$ cat config.mk
export PLATFORM = ihp-sg13g2
export DESIGN_NAME = zeroskip_tile_sched
export DESIGN_NICKNAME = d
export VERILOG_FILES = /design/src/rtl/zeroskip_tile_sched.sv
export SDC_FILE = /design/constraint.sdc
export NUM_CORES = 1
export LEC_CHECK = 0
export BUFFER_PORTS_ARGS = -buffer_cell sg13g2_buf_2
export CAP_MARGIN = 10
export CORE_AREA = 35 35 512 515
export CTS_CLUSTER_SIZE = 6
export DETAILED_ROUTE_END_ITERATION = 10
export DIE_AREA = 0 0 547 550
export GPL_ROUTABILITY_DRIVEN = 1
export PLACE_DENSITY = 0.35
export SLEW_MARGIN = 30
export SYNTH_ARGS = -nofsm -noshare
export SYNTH_HDL_FRONTEND = slang
export SYNTH_SLANG_ARGS = --single-unit
$ cat constraint.sdc
create_clock -name clk -period 3.6 [get_ports clk]
set_input_delay 0.36 -clock clk [delete_from_list [all_inputs] [get_ports clk]]
set_output_delay 0.36 -clock clk [all_outputs]
set_load 0.05 [all_outputs]
$ cat src/rtl/zeroskip_tile_sched.sv
// zeroskip_tile_sched
// Tile-level scheduler in front of zeroskip_pipe_wrapper_MAC256. It accepts a
// command (tile count, sparsity mode), gates the activation and ZNZ-mask
// streams into the wrapper on tile boundaries, bounds tiles in flight with a
// credit check, and counts encoded-output beats to report completion.
// Ports:
//   clk, a_rst_n                    clock, async active-low reset
//   cmd_vld_i/cmd_rdy_o             command handshake (ready only in IDLE)
//   cmd_tiles_i, cmd_mode_i         tile count (0 legal), group_nz_sel
//   s_act_* / m_act_*               activation stream, upstream -> wrapper
//   s_znz_* / m_znz_*               ZNZ mask stream, upstream -> wrapper
//   mon_enc_vld_i, mon_enc_rdy_i    wrapper output handshake taps
//   enable_o, group_nz_sel_o        wrapper controls
//   busy_o, done_o, err_o           status
//   tiles_done_o                    tiles completed in current/last command
module zeroskip_tile_sched #(
  parameter int ACT_DATA_W      = 256,
  parameter int ZNZ_DATA_W      = 512,
  parameter int ACT_BEATS       = 16,
  parameter int ZNZ_BEATS       = 1,
  parameter int ENC_BEATS       = 1,
  parameter int MAX_OUTSTANDING = 4
) (
  input  logic                  clk,
  input  logic                  a_rst_n,
  input  logic                  cmd_vld_i,
  output logic                  cmd_rdy_o,
  input  logic [15:0]           cmd_tiles_i,
  input  logic                  cmd_mode_i,
  input  logic [ACT_DATA_W-1:0] s_act_data_i,
  input  logic                  s_act_vld_i,
  output logic                  s_act_rdy_o,
  output logic [ACT_DATA_W-1:0] m_act_data_o,
  output logic                  m_act_vld_o,
  input  logic                  m_act_rdy_i,
  input  logic [ZNZ_DATA_W-1:0] s_znz_data_i,
  input  logic                  s_znz_vld_i,
  output logic                  s_znz_rdy_o,
  output logic [ZNZ_DATA_W-1:0] m_znz_data_o,
  output logic                  m_znz_vld_o,
  input  logic                  m_znz_rdy_i,
  input  logic                  mon_enc_vld_i,
  input  logic                  mon_enc_rdy_i,
  output logic                  enable_o,
  output logic                  group_nz_sel_o,
  output logic                  busy_o,
  output logic                  done_o,
  output logic                  err_o,
  output logic [15:0]           tiles_done_o
);

  localparam int AB_W = (ACT_BEATS > 1) ? $clog2(ACT_BEATS) : 1;
  localparam int ZB_W = (ZNZ_BEATS > 1) ? $clog2(ZNZ_BEATS) : 1;
  localparam int EB_W = (ENC_BEATS > 1) ? $clog2(ENC_BEATS) : 1;

  typedef enum logic [1:0] {S_IDLE, S_RUN, S_DRAIN, S_DONE} state_t;

  state_t          state;
  logic [15:0]     tiles;
  logic [15:0]     act_tile;
  logic [15:0]     znz_tile;
  logic [15:0]     tiles_done;
  logic [AB_W-1:0] act_beat;
  logic [ZB_W-1:0] znz_beat;
  logic [EB_W-1:0] enc_beat;
  logic            mode;
  logic            err;

  logic            active;
  logic            act_en;
  logic            znz_en;
  logic            act_hs;
  logic            znz_hs;
  logic            enc_hs;
  logic            act_last;
  logic            znz_last;
  logic            enc_last;
  logic [15:0]     act_inflight;
  logic [15:0]     znz_inflight;
  logic [15:0]     max_tile;
  logic            tile_out;
  logic            out_err;
  logic [15:0]     tiles_done_nxt;

  always_comb begin
    active       = (state == S_RUN) || (state == S_DRAIN);
    act_inflight = act_tile - tiles_done;
    znz_inflight = znz_tile - tiles_done;
    // Credit check only gates the first beat of a tile; a started tile runs to completion.
    act_en = (state == S_RUN) && (act_tile < tiles) &&
             ((act_beat != '0) || (act_inflight < 16'(MAX_OUTSTANDING)));
    znz_en = (state == S_RUN) && (znz_tile < tiles) &&
             ((znz_beat != '0) || (znz_inflight < 16'(MAX_OUTSTANDING)));
    act_hs   = s_act_vld_i && m_act_rdy_i && act_en;
    znz_hs   = s_znz_vld_i && m_znz_rdy_i && znz_en;
    enc_hs   = mon_enc_vld_i && mon_enc_rdy_i;
    act_last = (act_beat == AB_W'(ACT_BEATS - 1));
    znz_last = (znz_beat == ZB_W'(ZNZ_BEATS - 1));
    enc_last = (enc_beat == EB_W'(ENC_BEATS - 1));
    max_tile = (act_tile > znz_tile) ? act_tile : znz_tile;
    // An output tile may never outrun the tiles actually fed to the wrapper.
    tile_out = enc_hs && active && enc_last && (tiles_done < max_tile);
    out_err  = enc_hs && (!active || (enc_last && (tiles_done >= max_tile)));
    tiles_done_nxt = tiles_done + 16'(tile_out);
  end

  assign m_act_data_o   = s_act_data_i;
  assign m_znz_data_o   = s_znz_data_i;
  assign m_act_vld_o    = s_act_vld_i && act_en;
  assign s_act_rdy_o    = m_act_rdy_i && act_en;
  assign m_znz_vld_o    = s_znz_vld_i && znz_en;
  assign s_znz_rdy_o    = m_znz_rdy_i && znz_en;
  assign cmd_rdy_o      = (state == S_IDLE);
  assign busy_o         = (state != S_IDLE);
  assign enable_o       = active;
  assign done_o         = (state == S_DONE);
  assign group_nz_sel_o = mode;
  assign err_o          = err;
  assign tiles_done_o   = tiles_done;

  always_ff @(posedge clk or negedge a_rst_n) begin
    if (!a_rst_n) begin
      state      <= S_IDLE;
      tiles      <= '0;
      act_tile   <= '0;
      znz_tile   <= '0;
      tiles_done <= '0;
      act_beat   <= '0;
      znz_beat   <= '0;
      enc_beat   <= '0;
      mode       <= 1'b0;
      err        <= 1'b0;
    end else begin
      case (state)
        S_IDLE: begin
          if (cmd_vld_i) begin
            tiles      <= cmd_tiles_i;
            mode       <= cmd_mode_i;
            act_tile   <= '0;
            znz_tile   <= '0;
            tiles_done <= '0;
            act_beat   <= '0;
            znz_beat   <= '0;
            enc_beat   <= '0;
            err        <= 1'b0;
            state      <= (cmd_tiles_i == '0) ? S_DONE : S_RUN;
          end
        end
        S_RUN: begin
          if ((act_tile == tiles) && (znz_tile == tiles)) state <= S_DRAIN;
        end
        S_DRAIN: begin
          // Uses the post-edge count so the final output beat moves to DONE on its own edge.
          if (tiles_done_nxt == tiles) state <= S_DONE;
        end
        default: state <= S_IDLE;
      endcase

      if (act_hs) begin
        act_beat <= act_last ? '0 : act_beat + AB_W'(1);
        if (act_last) act_tile <= act_tile + 16'd1;
      end
      if (znz_hs) begin
        znz_beat <= znz_last ? '0 : znz_beat + ZB_W'(1);
        if (znz_last) znz_tile <= znz_tile + 16'd1;
      end
      if (enc_hs && active) begin
        enc_beat <= enc_last ? '0 : enc_beat + EB_W'(1);
      end
      if (tile_out) tiles_done <= tiles_done_nxt;
      if (out_err) err <= 1'b1;
    end
  end

endmodule

# --- After elaboration in Yosys (flattened, before gate mapping) ---
# Cells that the tools add are included.
totals:
  reg_bits: 74
  latchBits: 0
  ram_bits: 0
  romBits: 0
  input_bits: 794
  out_inout_bits: 794
  wordCells: 109
  memories: 0
op_classes:
  addsub: 8
  n_mul: 0
  n_div: 0
  n_lt_le_gt_ge: 7
  eq_ne: 10
  n_shift: 0
  mux: 28
  bitwise_logic: 1
  reduce_logical: 45
ops:
  columns: ["operator", "count"]
  rows:
  - ["$mux 16", 12]
  - ["$eq 16x16->1", 3]
  - ["$lt 16x16->1", 3]
  - ["$add 16x1->16 const B", 2]
  - ["$lt 16x3->1 const B", 2]
  - ["$sub 16x16->16", 2]
  - ["$reduce_bool 2->1", 11]
  - ["$logic_and 1x1->1", 19]
  - ["$add 16x1->16", 1]
  - ["$ge 16x16->1", 1]
  - ["$gt 16x16->1", 1]
  - ["$logic_not 16->1", 1]
  - ["$mux 4", 4]
  - ["$reduce_and 2->1", 6]
  - ["$mux 2", 4]
  - ["$mux 1", 7]
  - ["$pmux 2 s3", 1]
  - ["$add 4x1->4 const B", 1]
  - ["$eq 2x2->1 const B", 2]
  - ["$eq 4x4->1 const B", 1]
  - ["$logic_or 1x1->1", 4]
  - ["$ne 2x1->1 const B", 2]
  - ["$reduce_bool 4->1", 1]
  - ["$reduce_and 3->1", 1]
  - ["6 further kinds", 7]

# --- Depth between registers and ports, before layout ---
# Gate-level depths: netlist (run 1).
depth:
  depth_word: 9
  mapped_depth: 18
  mapped_depth_nobuf: 13

# --- Least setup slack after synthesis (run 1) ---
# No wires, ideal clock.
synth_timing:
  path_kind: "reg2out"
  start: "register tiles_done[1], in the netlist tiles_done_o[1]"
  end: "output port s_act_rdy_o"
  arrival_ps: 2191
  required_time_ps: 3240
  slack_ps: 1049
  path_stages_with_launch: 15
  n_path_buf: 2
  path_cell_list: "dfrbpq_1 > buf_1 > nand2b_1 > o21ai_1 > a221oi_1 > o21ai_1 > nand3_1 > buf_1 > nand3_1 > nand3_1 > mux2_1 > a22oi_1 > nand3b_1 > o21ai_1 > nor2b_1"
synth_between:
  elab_chain_cells: 5
synth_lines:
  columns: ["item", "line_no", "source"]
  rows:
  - ["start: declaration", "62", "logic [15:0] tiles_done;"]
  - ["start signal: assignment", "170", "if (tile_out) tiles_done <= tiles_done_nxt;"]
  - ["$sub 16x16->16", "87", "act_inflight = act_tile - tiles_done;"]
  - ["$lt 16x3->1", "91", "((act_beat != '0) || (act_inflight < 16'(MAX_OUTSTANDING)));"]
  - ["$logic_or 1x1->1", "91", null]
  - ["$logic_and 1x1->1", "90", "act_en = (state == S_RUN) && (act_tile < tiles) &&"]
  - ["$logic_and 1x1->1", "110", "assign s_act_rdy_o = m_act_rdy_i && act_en;"]
  - ["end: declaration", "32", "output logic s_act_rdy_o,"]
# Every way passes these cells.

# --- Worst setup path in the final report (run 1) ---
layout_timing:
  start: "register znz_tile[9]"
  end: "register state[0]"
layout_between:
  elab_chain_cells: 8
layout_lines:
  columns: ["item", "line_no", "source"]
  rows:
  - ["start: declaration", "61", "logic [15:0] znz_tile;"]
  - ["start signal: assignment", "165", "if (znz_last) znz_tile <= znz_tile + 16'd1;"]
  - ["$gt 16x16->1", "100", "max_tile = (act_tile > znz_tile) ? act_tile : znz_tile;"]
  - ["$mux 16", "100", null]
  - ["$lt 16x16->1", "102", "tile_out = enc_hs && active && enc_last && (tiles_done < max_tile);"]
  - ["$logic_and 1x1->1", "102", null]
  - ["$add 16x1->16", "104", "tiles_done_nxt = tiles_done + 16'(tile_out);"]
  - ["$eq 16x16->1", "154", "if (tiles_done_nxt == tiles) state <= S_DONE;"]
  - ["$ne 2x1->1 (no source line)", null, null]
  - ["$reduce_and 3->1 (no source line) (*)", null, null]
  - ["end signal: assignment", "146", "state <= (cmd_tiles_i == '0) ? S_DONE : S_RUN;"]
  - ["end: declaration", "58", "state_t state;"]
# Mark *: on every way between the ends. The rest lies on a longest branch, timed or not.
# A chain may end at the register's enable or synchronous reset.

==> summary.txt, run 1 <==
Top-count cell post-synth = buf_1
Top_reg_cell synth = dfrbpq_1
Reg clk slew, reported paths = 0.03 ns
Switching share of power = 0.186
Worst skew pair latency = 0.23 ns
Fraction of layout instances using a drive strength above 1 = 0.0750
WL final = 201000 um
Finished Core Util = 0.0608
RSZ-0062 raised after global routing = no
1st-pass router iterations = 4
Initial DRC count = 554
H-tree Lvls = 4
IO Port Bufs = 51
Hold-fix buffers at CTS = 0
CP Cell Sequence = inv_1 > a221oi_1 > a221oi_1 > o21ai_1 > inv_1 > o21ai_1 > mux2_1 > a221oi_1 > or3_1 > mux2_1 > a22oi_1 > nand4_1 > o21ai_1
FF-to-FF End = state[0]
TNS Setup = 0 ns
Worst EP arrival = 3.16 ns
Top cells by area, synth = buf_1 (33%), dfrbpq_1 (19%), mux2_1 (4.4%)
Mapped Area = 18400 um2
DR vias = 8658
CTS tree = built
Post-route clock period utilization = 0.851
CP Depth = 13
Total global-route track usage = 0.0835
Avg Cell Area, Syn = 10.3 um2
Reg area = 3530 um2
Ports = 1588
Sequential fraction of the synthesis area = 0.192
Max cap viols = 0
Largest net degree at the start of global routing = 17
DIE AREA = 301000 um2
Syn Nets = 2575
DR WL/cell = 186 um
Hold_sp = cmd_tiles_i[2]
Slew Limit Fails = 0
CP required = 3.69 ns
Layout net count = 1868
Synth top area share = 0.326
Number of routed nets with antenna violations = 0
Reg2Reg Setup Slack = 0.54 ns
Crit path kind = register to register
Pwr dens = 160 nW/um2
Clk_skew = 0.0146 ns
Hold Path End = tiles[2]
Chip Width = 547 um
Initial Util = 0.0810
Worst VDD drop = 1570 uV
DR vias/cell = 8.02
Synth top cells by count = buf_1 (827), nand2_1 (97), o21ai_1 (90)
Cell variety after synth = 35
Hold Slack = 0.302 ns
Failing checks = fanout limit
Final Hold Fails = 0
Num CTS Buffers = 17
Remaining global-route overflow = 0
Fill cell count = 17600
Multi-input logic area = 8070 um2
Clock power share = 0.464
Clock sinks = 72
Crit path from = znz_tile[9]
Slew at the pin closest to its max-slew limit = 0.470 ns
Seq pwr share = 0.484
Post-Syn Instances = 1781
Post-CTS resize count = 0
Min Tclk post-route = 3.06 ns
RR Startpoint = znz_tile[9]
Worst setup SP type = register
Post-CTS Setup Bufs = 0
Yosys warns = 1
Residual DRC count = 0
Layout area overhead = -24.9%
Lkg Pwr = 13300 nW
Clock buffer depth = 2
Post-detail-place hpwl = 189000 um
Tap cells = 0
Max-fanout violation count = 1
Fmax = 326 MHz
Initial antenna violation count = 0
Status = finished with violations
Slowest stage delay, CP = 0.36 ns
#FFs+latches synth = 72
Row count = 126
Die height = 550 um
Comb pwr share = 0.052
CP top delay family = compound AO/OA/AOI/OAI gates
Vias in the first global route = 9045
Hold crit path type = input port to register
Synth area leader = buf_1
Hold Path Stages = 3
Slowest CP cell = a221oi_1
Worst reg2reg path depth = 13
Setup violators final = 0
Int Pwr = 1.79 mW
Clock root buffer = buf_16
Gpl congestion = 0.771
CP max FO = 8
Placeable Area = 227000 um2
Crit end category = register
Antenna diodes = 0
Switching power = 412 uW
WP buf/inv = 2
Slew HR = 0.812
First-pass GRT wire length = 224000 um
-- worst max path at each step --
stage	end	slack, ns
after floorplan	s_act_rdy_o	1.05
after global placement	state[0]	0.70
after detailed placement	state[0]	0.58
after CTS	s_act_rdy_o	0.47
after global routing	s_act_rdy_o	0.16
final	state[0]	0.54
-- power groups by stage --
stage	Combinational [mW]	Clock [mW]	Sequential, mW
after floorplan	0.950	0	1.09
after global placement	0.120	0	1.08
after detailed placement	0.119	0	1.08
after CTS	0.120	1.04	1.07
after global routing	0.130	1.07	1.07
final	0.116	1.03	1.07
-- cell usage in the layout, fill, tap and decap left out --
master,synthesis,layout
mux2_1,45,45
or3_1,9,9
buf_1,827,83
a221oi_1,19,19
buf_16,1,17
or4_1,7,7
buf_2,17,51
o21ai_1,90,90
a21o_1,26,26
a21oi_1,51,51
nor2_2,1,1
nand2b_1,60,60
nor4_2,7,7
a21oi_2,2,2
and4_1,3,3
inv_2,2,2
xor2_1,18,18
nand2_1,97,97
nand3_1,55,55
or2_1,13,13
a22oi_1,20,20
nor3_1,30,30
and3_1,5,5
nand3b_1,7,7
nand2b_2,1,1
and2_1,32,32
dfrbpq_1,72,72
inv_1,58,66
nand4_1,17,17
nor4_1,20,20
nor2b_1,42,42
xnor2_1,34,34
nor2_1,78,78
-- final cells by class --
type | instances | area share
Clock buffer | 17 | 0.0558
Clock inverter | 8 | 0.00315
Inverter | 60 | 0.0239
Multi-Input combinational cell | 789 | 0.584
Sequential cell | 72 | 0.255
Timing Repair Buffer | 134 | 0.0771
-- kinds of logic (layout without fill, tap and decap cells) --
logic type      after synthesis  in the layout  share of synthesized area
compound gates              208            208                      0.116
flops                        72             72                      0.192
xor+xnor                     52             52                     0.0410
buf+inv                     920            219                      0.369
mux                          45             45                     0.0444
simple gates                484            484                      0.237
-- worst min-delay path: stages --
cell     delay, ns
buf_2         0.06
nand2_1       0.03
o21ai_1       0.04
-- per-layer routing --
metal / GRT usage / up-vias / wire [um]
Metal5: 0.00153 / - / 970
Metal4: 0.0276 / 24 / 15400
Metal3: 0.138 / 409 / 91600
Metal2: 0.172 / 4583 / 92900
Metal1: - / 3642 / -
-- metrics by stage --
step	total power, mW	setup slack, ns	cells	instance area [um2]
floorplan	2.04	1.05	1781	18400
global placement	1.20	0.700	1055	13000
global route	2.27	0.161	1080	13800
CTS	2.23	0.465	1080	13800
finish	2.22	0.536	1080	13800
detailed placement	1.20	0.583	1055	13000
-- sequential cells by signal, summed over array words and instances (netlist names) --
register,flops
znz_tile,16
err_o,1
act_tile,16
state,2
tiles_done_o,16
tiles,16
act_beat,4
group_nz_sel_o,1
(Power assumes the default switching activity.)
==> run 2: changes to the inputs <==
--- a/config.mk
+++ b/config.mk
@@ -13,7 +13,7 @@
 export DIE_AREA = 0 0 547 550
 export GPL_ROUTABILITY_DRIVEN = 1
 export PLACE_DENSITY = 0.35
-export SLEW_MARGIN = 30
+export SLEW_MARGIN = 25
 export SYNTH_ARGS = -nofsm -noshare
 export SYNTH_HDL_FRONTEND = slang
 export SYNTH_SLANG_ARGS = --single-unit
==> constraint.sdc (replaced) <==
create_clock -name clk -period 3.6 [get_ports clk]
set_input_delay 0.36 -clock clk [delete_from_list [all_inputs] [get_ports clk]]
set_output_delay 0.36 -clock clk [all_outputs]
set_load 0.01 [all_outputs]
==> run 2 against run 1 <==
Compared with the run above: sequential power is essentially flat; routed wire length down 0.10%; critical path type unchanged; total power increased by 0.26%; clock skew decreased by 0.0058 ns; die area stayed put; the run still ends with fanout limit unresolved; global-route usage about the same; combinational power down 8%.
==> summary.txt, run 2 (same netlist as run 1, synthesis figures left out) <==
CP max FO = 8
Most frequent cells in the layout = nand2_1 (97), o21ai_1 (90), buf_1 (84)
DR WL Metal4 = 15300 um
DR vias/cell = 7.89
Largest net degree at the start of global routing = 17
Hold crit path type = input port to register
Max cap viols = 0
Clock root buffer = buf_16
Worst setup SP type = register
Slowest CP cell = a221oi_1
Slowest stage delay, CP = 0.40 ns
Residual DRC count = 0
Fill cell count = 17600
CP required = 3.69 ns
DIE AREA = 301000 um2
Fmax = 316 MHz
Pwr Total = 2.22 mW
Total global-route track usage = 0.0835
Fraction of layout instances using a drive strength above 1 = 0.0749
Crit path kind = register to register
Row count = 126
IO Port Bufs = 51
CP Cell Sequence = inv_1 > a221oi_1 > a221oi_1 > o21ai_1 > inv_1 > o21ai_1 > mux2_1 > a221oi_1 > or3_1 > mux2_1 > a22oi_1 > nand4_1 > o21ai_1
Vias in the first global route = 8925
Status = finished with violations
Number of routed nets with antenna violations = 0
Clk_skew = 0.00877 ns
Chip Width = 547 um
Crit end category = register
Final Hold Fails = 0
Post-CTS resize count = 0
Num CTS Buffers = 17
Reg clk slew, reported paths = 0.03 ns
Initial antenna violation count = 0
Multi-input logic area = 8070 um2
H-tree Lvls = 4
Slew HR = 0.791
TNS Setup = 0 ns
Initial Util = 0.0810
Die height = 550 um
Pwr dens = 161 nW/um2
Failing checks = fanout limit
Remaining global-route overflow = 0
Post-detail-place hpwl = 189000 um
DR WL/cell = 186 um
Slew Limit Fails = 0
Initial DRC count = 478
Worst skew pair latency = 0.23 ns
Worst EP arrival = 3.25 ns
DR vias = 8528
Post-route clock period utilization = 0.878
Post-CTS Setup Bufs = 0
CTS tree = built
Slew at the pin closest to its max-slew limit = 0.523 ns
Min Tclk post-route = 3.16 ns
Hold-fix buffers at CTS = 0
Clock buffer depth = 2
WL final = 201000 um
Max-fanout violation count = 1
Layout area overhead = -24.9%
Worst VDD drop = 1510 uV
WL Metal2 = 92900 um
First-pass GRT wire length = 224000 um
Commonest non-fill, non-tap cell in the layout = nand2_1
Reg area = 3530 um2
Placeable Area = 227000 um2
Setup violators final = 0
Lkg Pwr = 13300 nW
1st-pass router iterations = 4
Placed insts = 1056
Gpl congestion = 0.771
Ports = 1588
Antenna diodes = 0
RSZ-0062 raised after global routing = no
Metal3 Wirelength = 91500 um
Tap cells = 0
Clock sinks = 72
Fin cells = 1081
Layout net count = 1869
-- run 2: changes by cell type in the layout (fill, tap and decap cells not counted), sizes merged --
cell,before,now
buf,151,152
-- run 2: final cells by class --
| cell class | instances | area share |
|---|---|---|
| repair buffers | 135 | 0.0776 |
| flip-flops and latches | 72 | 0.255 |
| inverters | 60 | 0.0239 |
| clock buffers | 17 | 0.0558 |
| clock inverters | 8 | 0.00315 |
| multi-input cells | 789 | 0.584 |
-- run 2: power by group --
| group | switching [mW] | internal [mW] | total (mW) |
|---|---|---|---|
| clock network | 0.342 | 0.688 | 1.04 |
| logic | 0.0703 | 0.0368 | 0.107 |
| registers | 0.00576 | 1.07 | 1.07 |
-- run 2: per-layer routing --
| layer | vias up | track usage | part of all wire |
|---|---|---|---|
| Metal1 | 3650 | - | - |
| Metal2 | 4444 | 0.172 | 0.46 |
| Metal3 | 408 | 0.138 | 0.46 |
| Metal4 | 26 | 0.0276 | 0.076 |
| Metal5 | - | 0.00153 | 0.0050 |
-- run 2: final timing paths --
check	from	end	slack, ns	depth (start not counted)
worst max register to register	znz_tile[9]	state[0]	0.44	13
max in group asynchronous	a_rst_n	tiles[7]	2.29	5
min in group asynchronous	a_rst_n	group_nz_sel_o	0.42	1
worst min-delay path	cmd_tiles_i[9]	tiles[9]	0.31	3
worst min register to register	group_nz_sel_o	group_nz_sel_o	0.32	1
worst max-delay path	znz_tile[9]	state[0]	0.44	13
-- run 2: worst max-delay path: cells and delay by family (launching register included) --
family / cells / cell delay [ns]
AOI/OAI and AO/OA: 7 / 1.54
buffers and inverters: 2 / 0.26
DFF: 1 / 0.29
muxes: 2 / 0.43
and+or+nand+nor: 2 / 0.51
-- run 2: per-stage QoR --
step	hold slack (ns)	utilization	worst slack [ns]	cell area, um2
after floorplan	0.305	-	1.30	18400
after global placement	0.311	0.0573	0.614	13000
after detailed placement	0.306	0.0573	0.459	13000
after CTS	0.254	0.0609	0.445	13800
after global routing	0.262	0.0609	0.180	13800
final	0.310	0.0609	0.439	13800
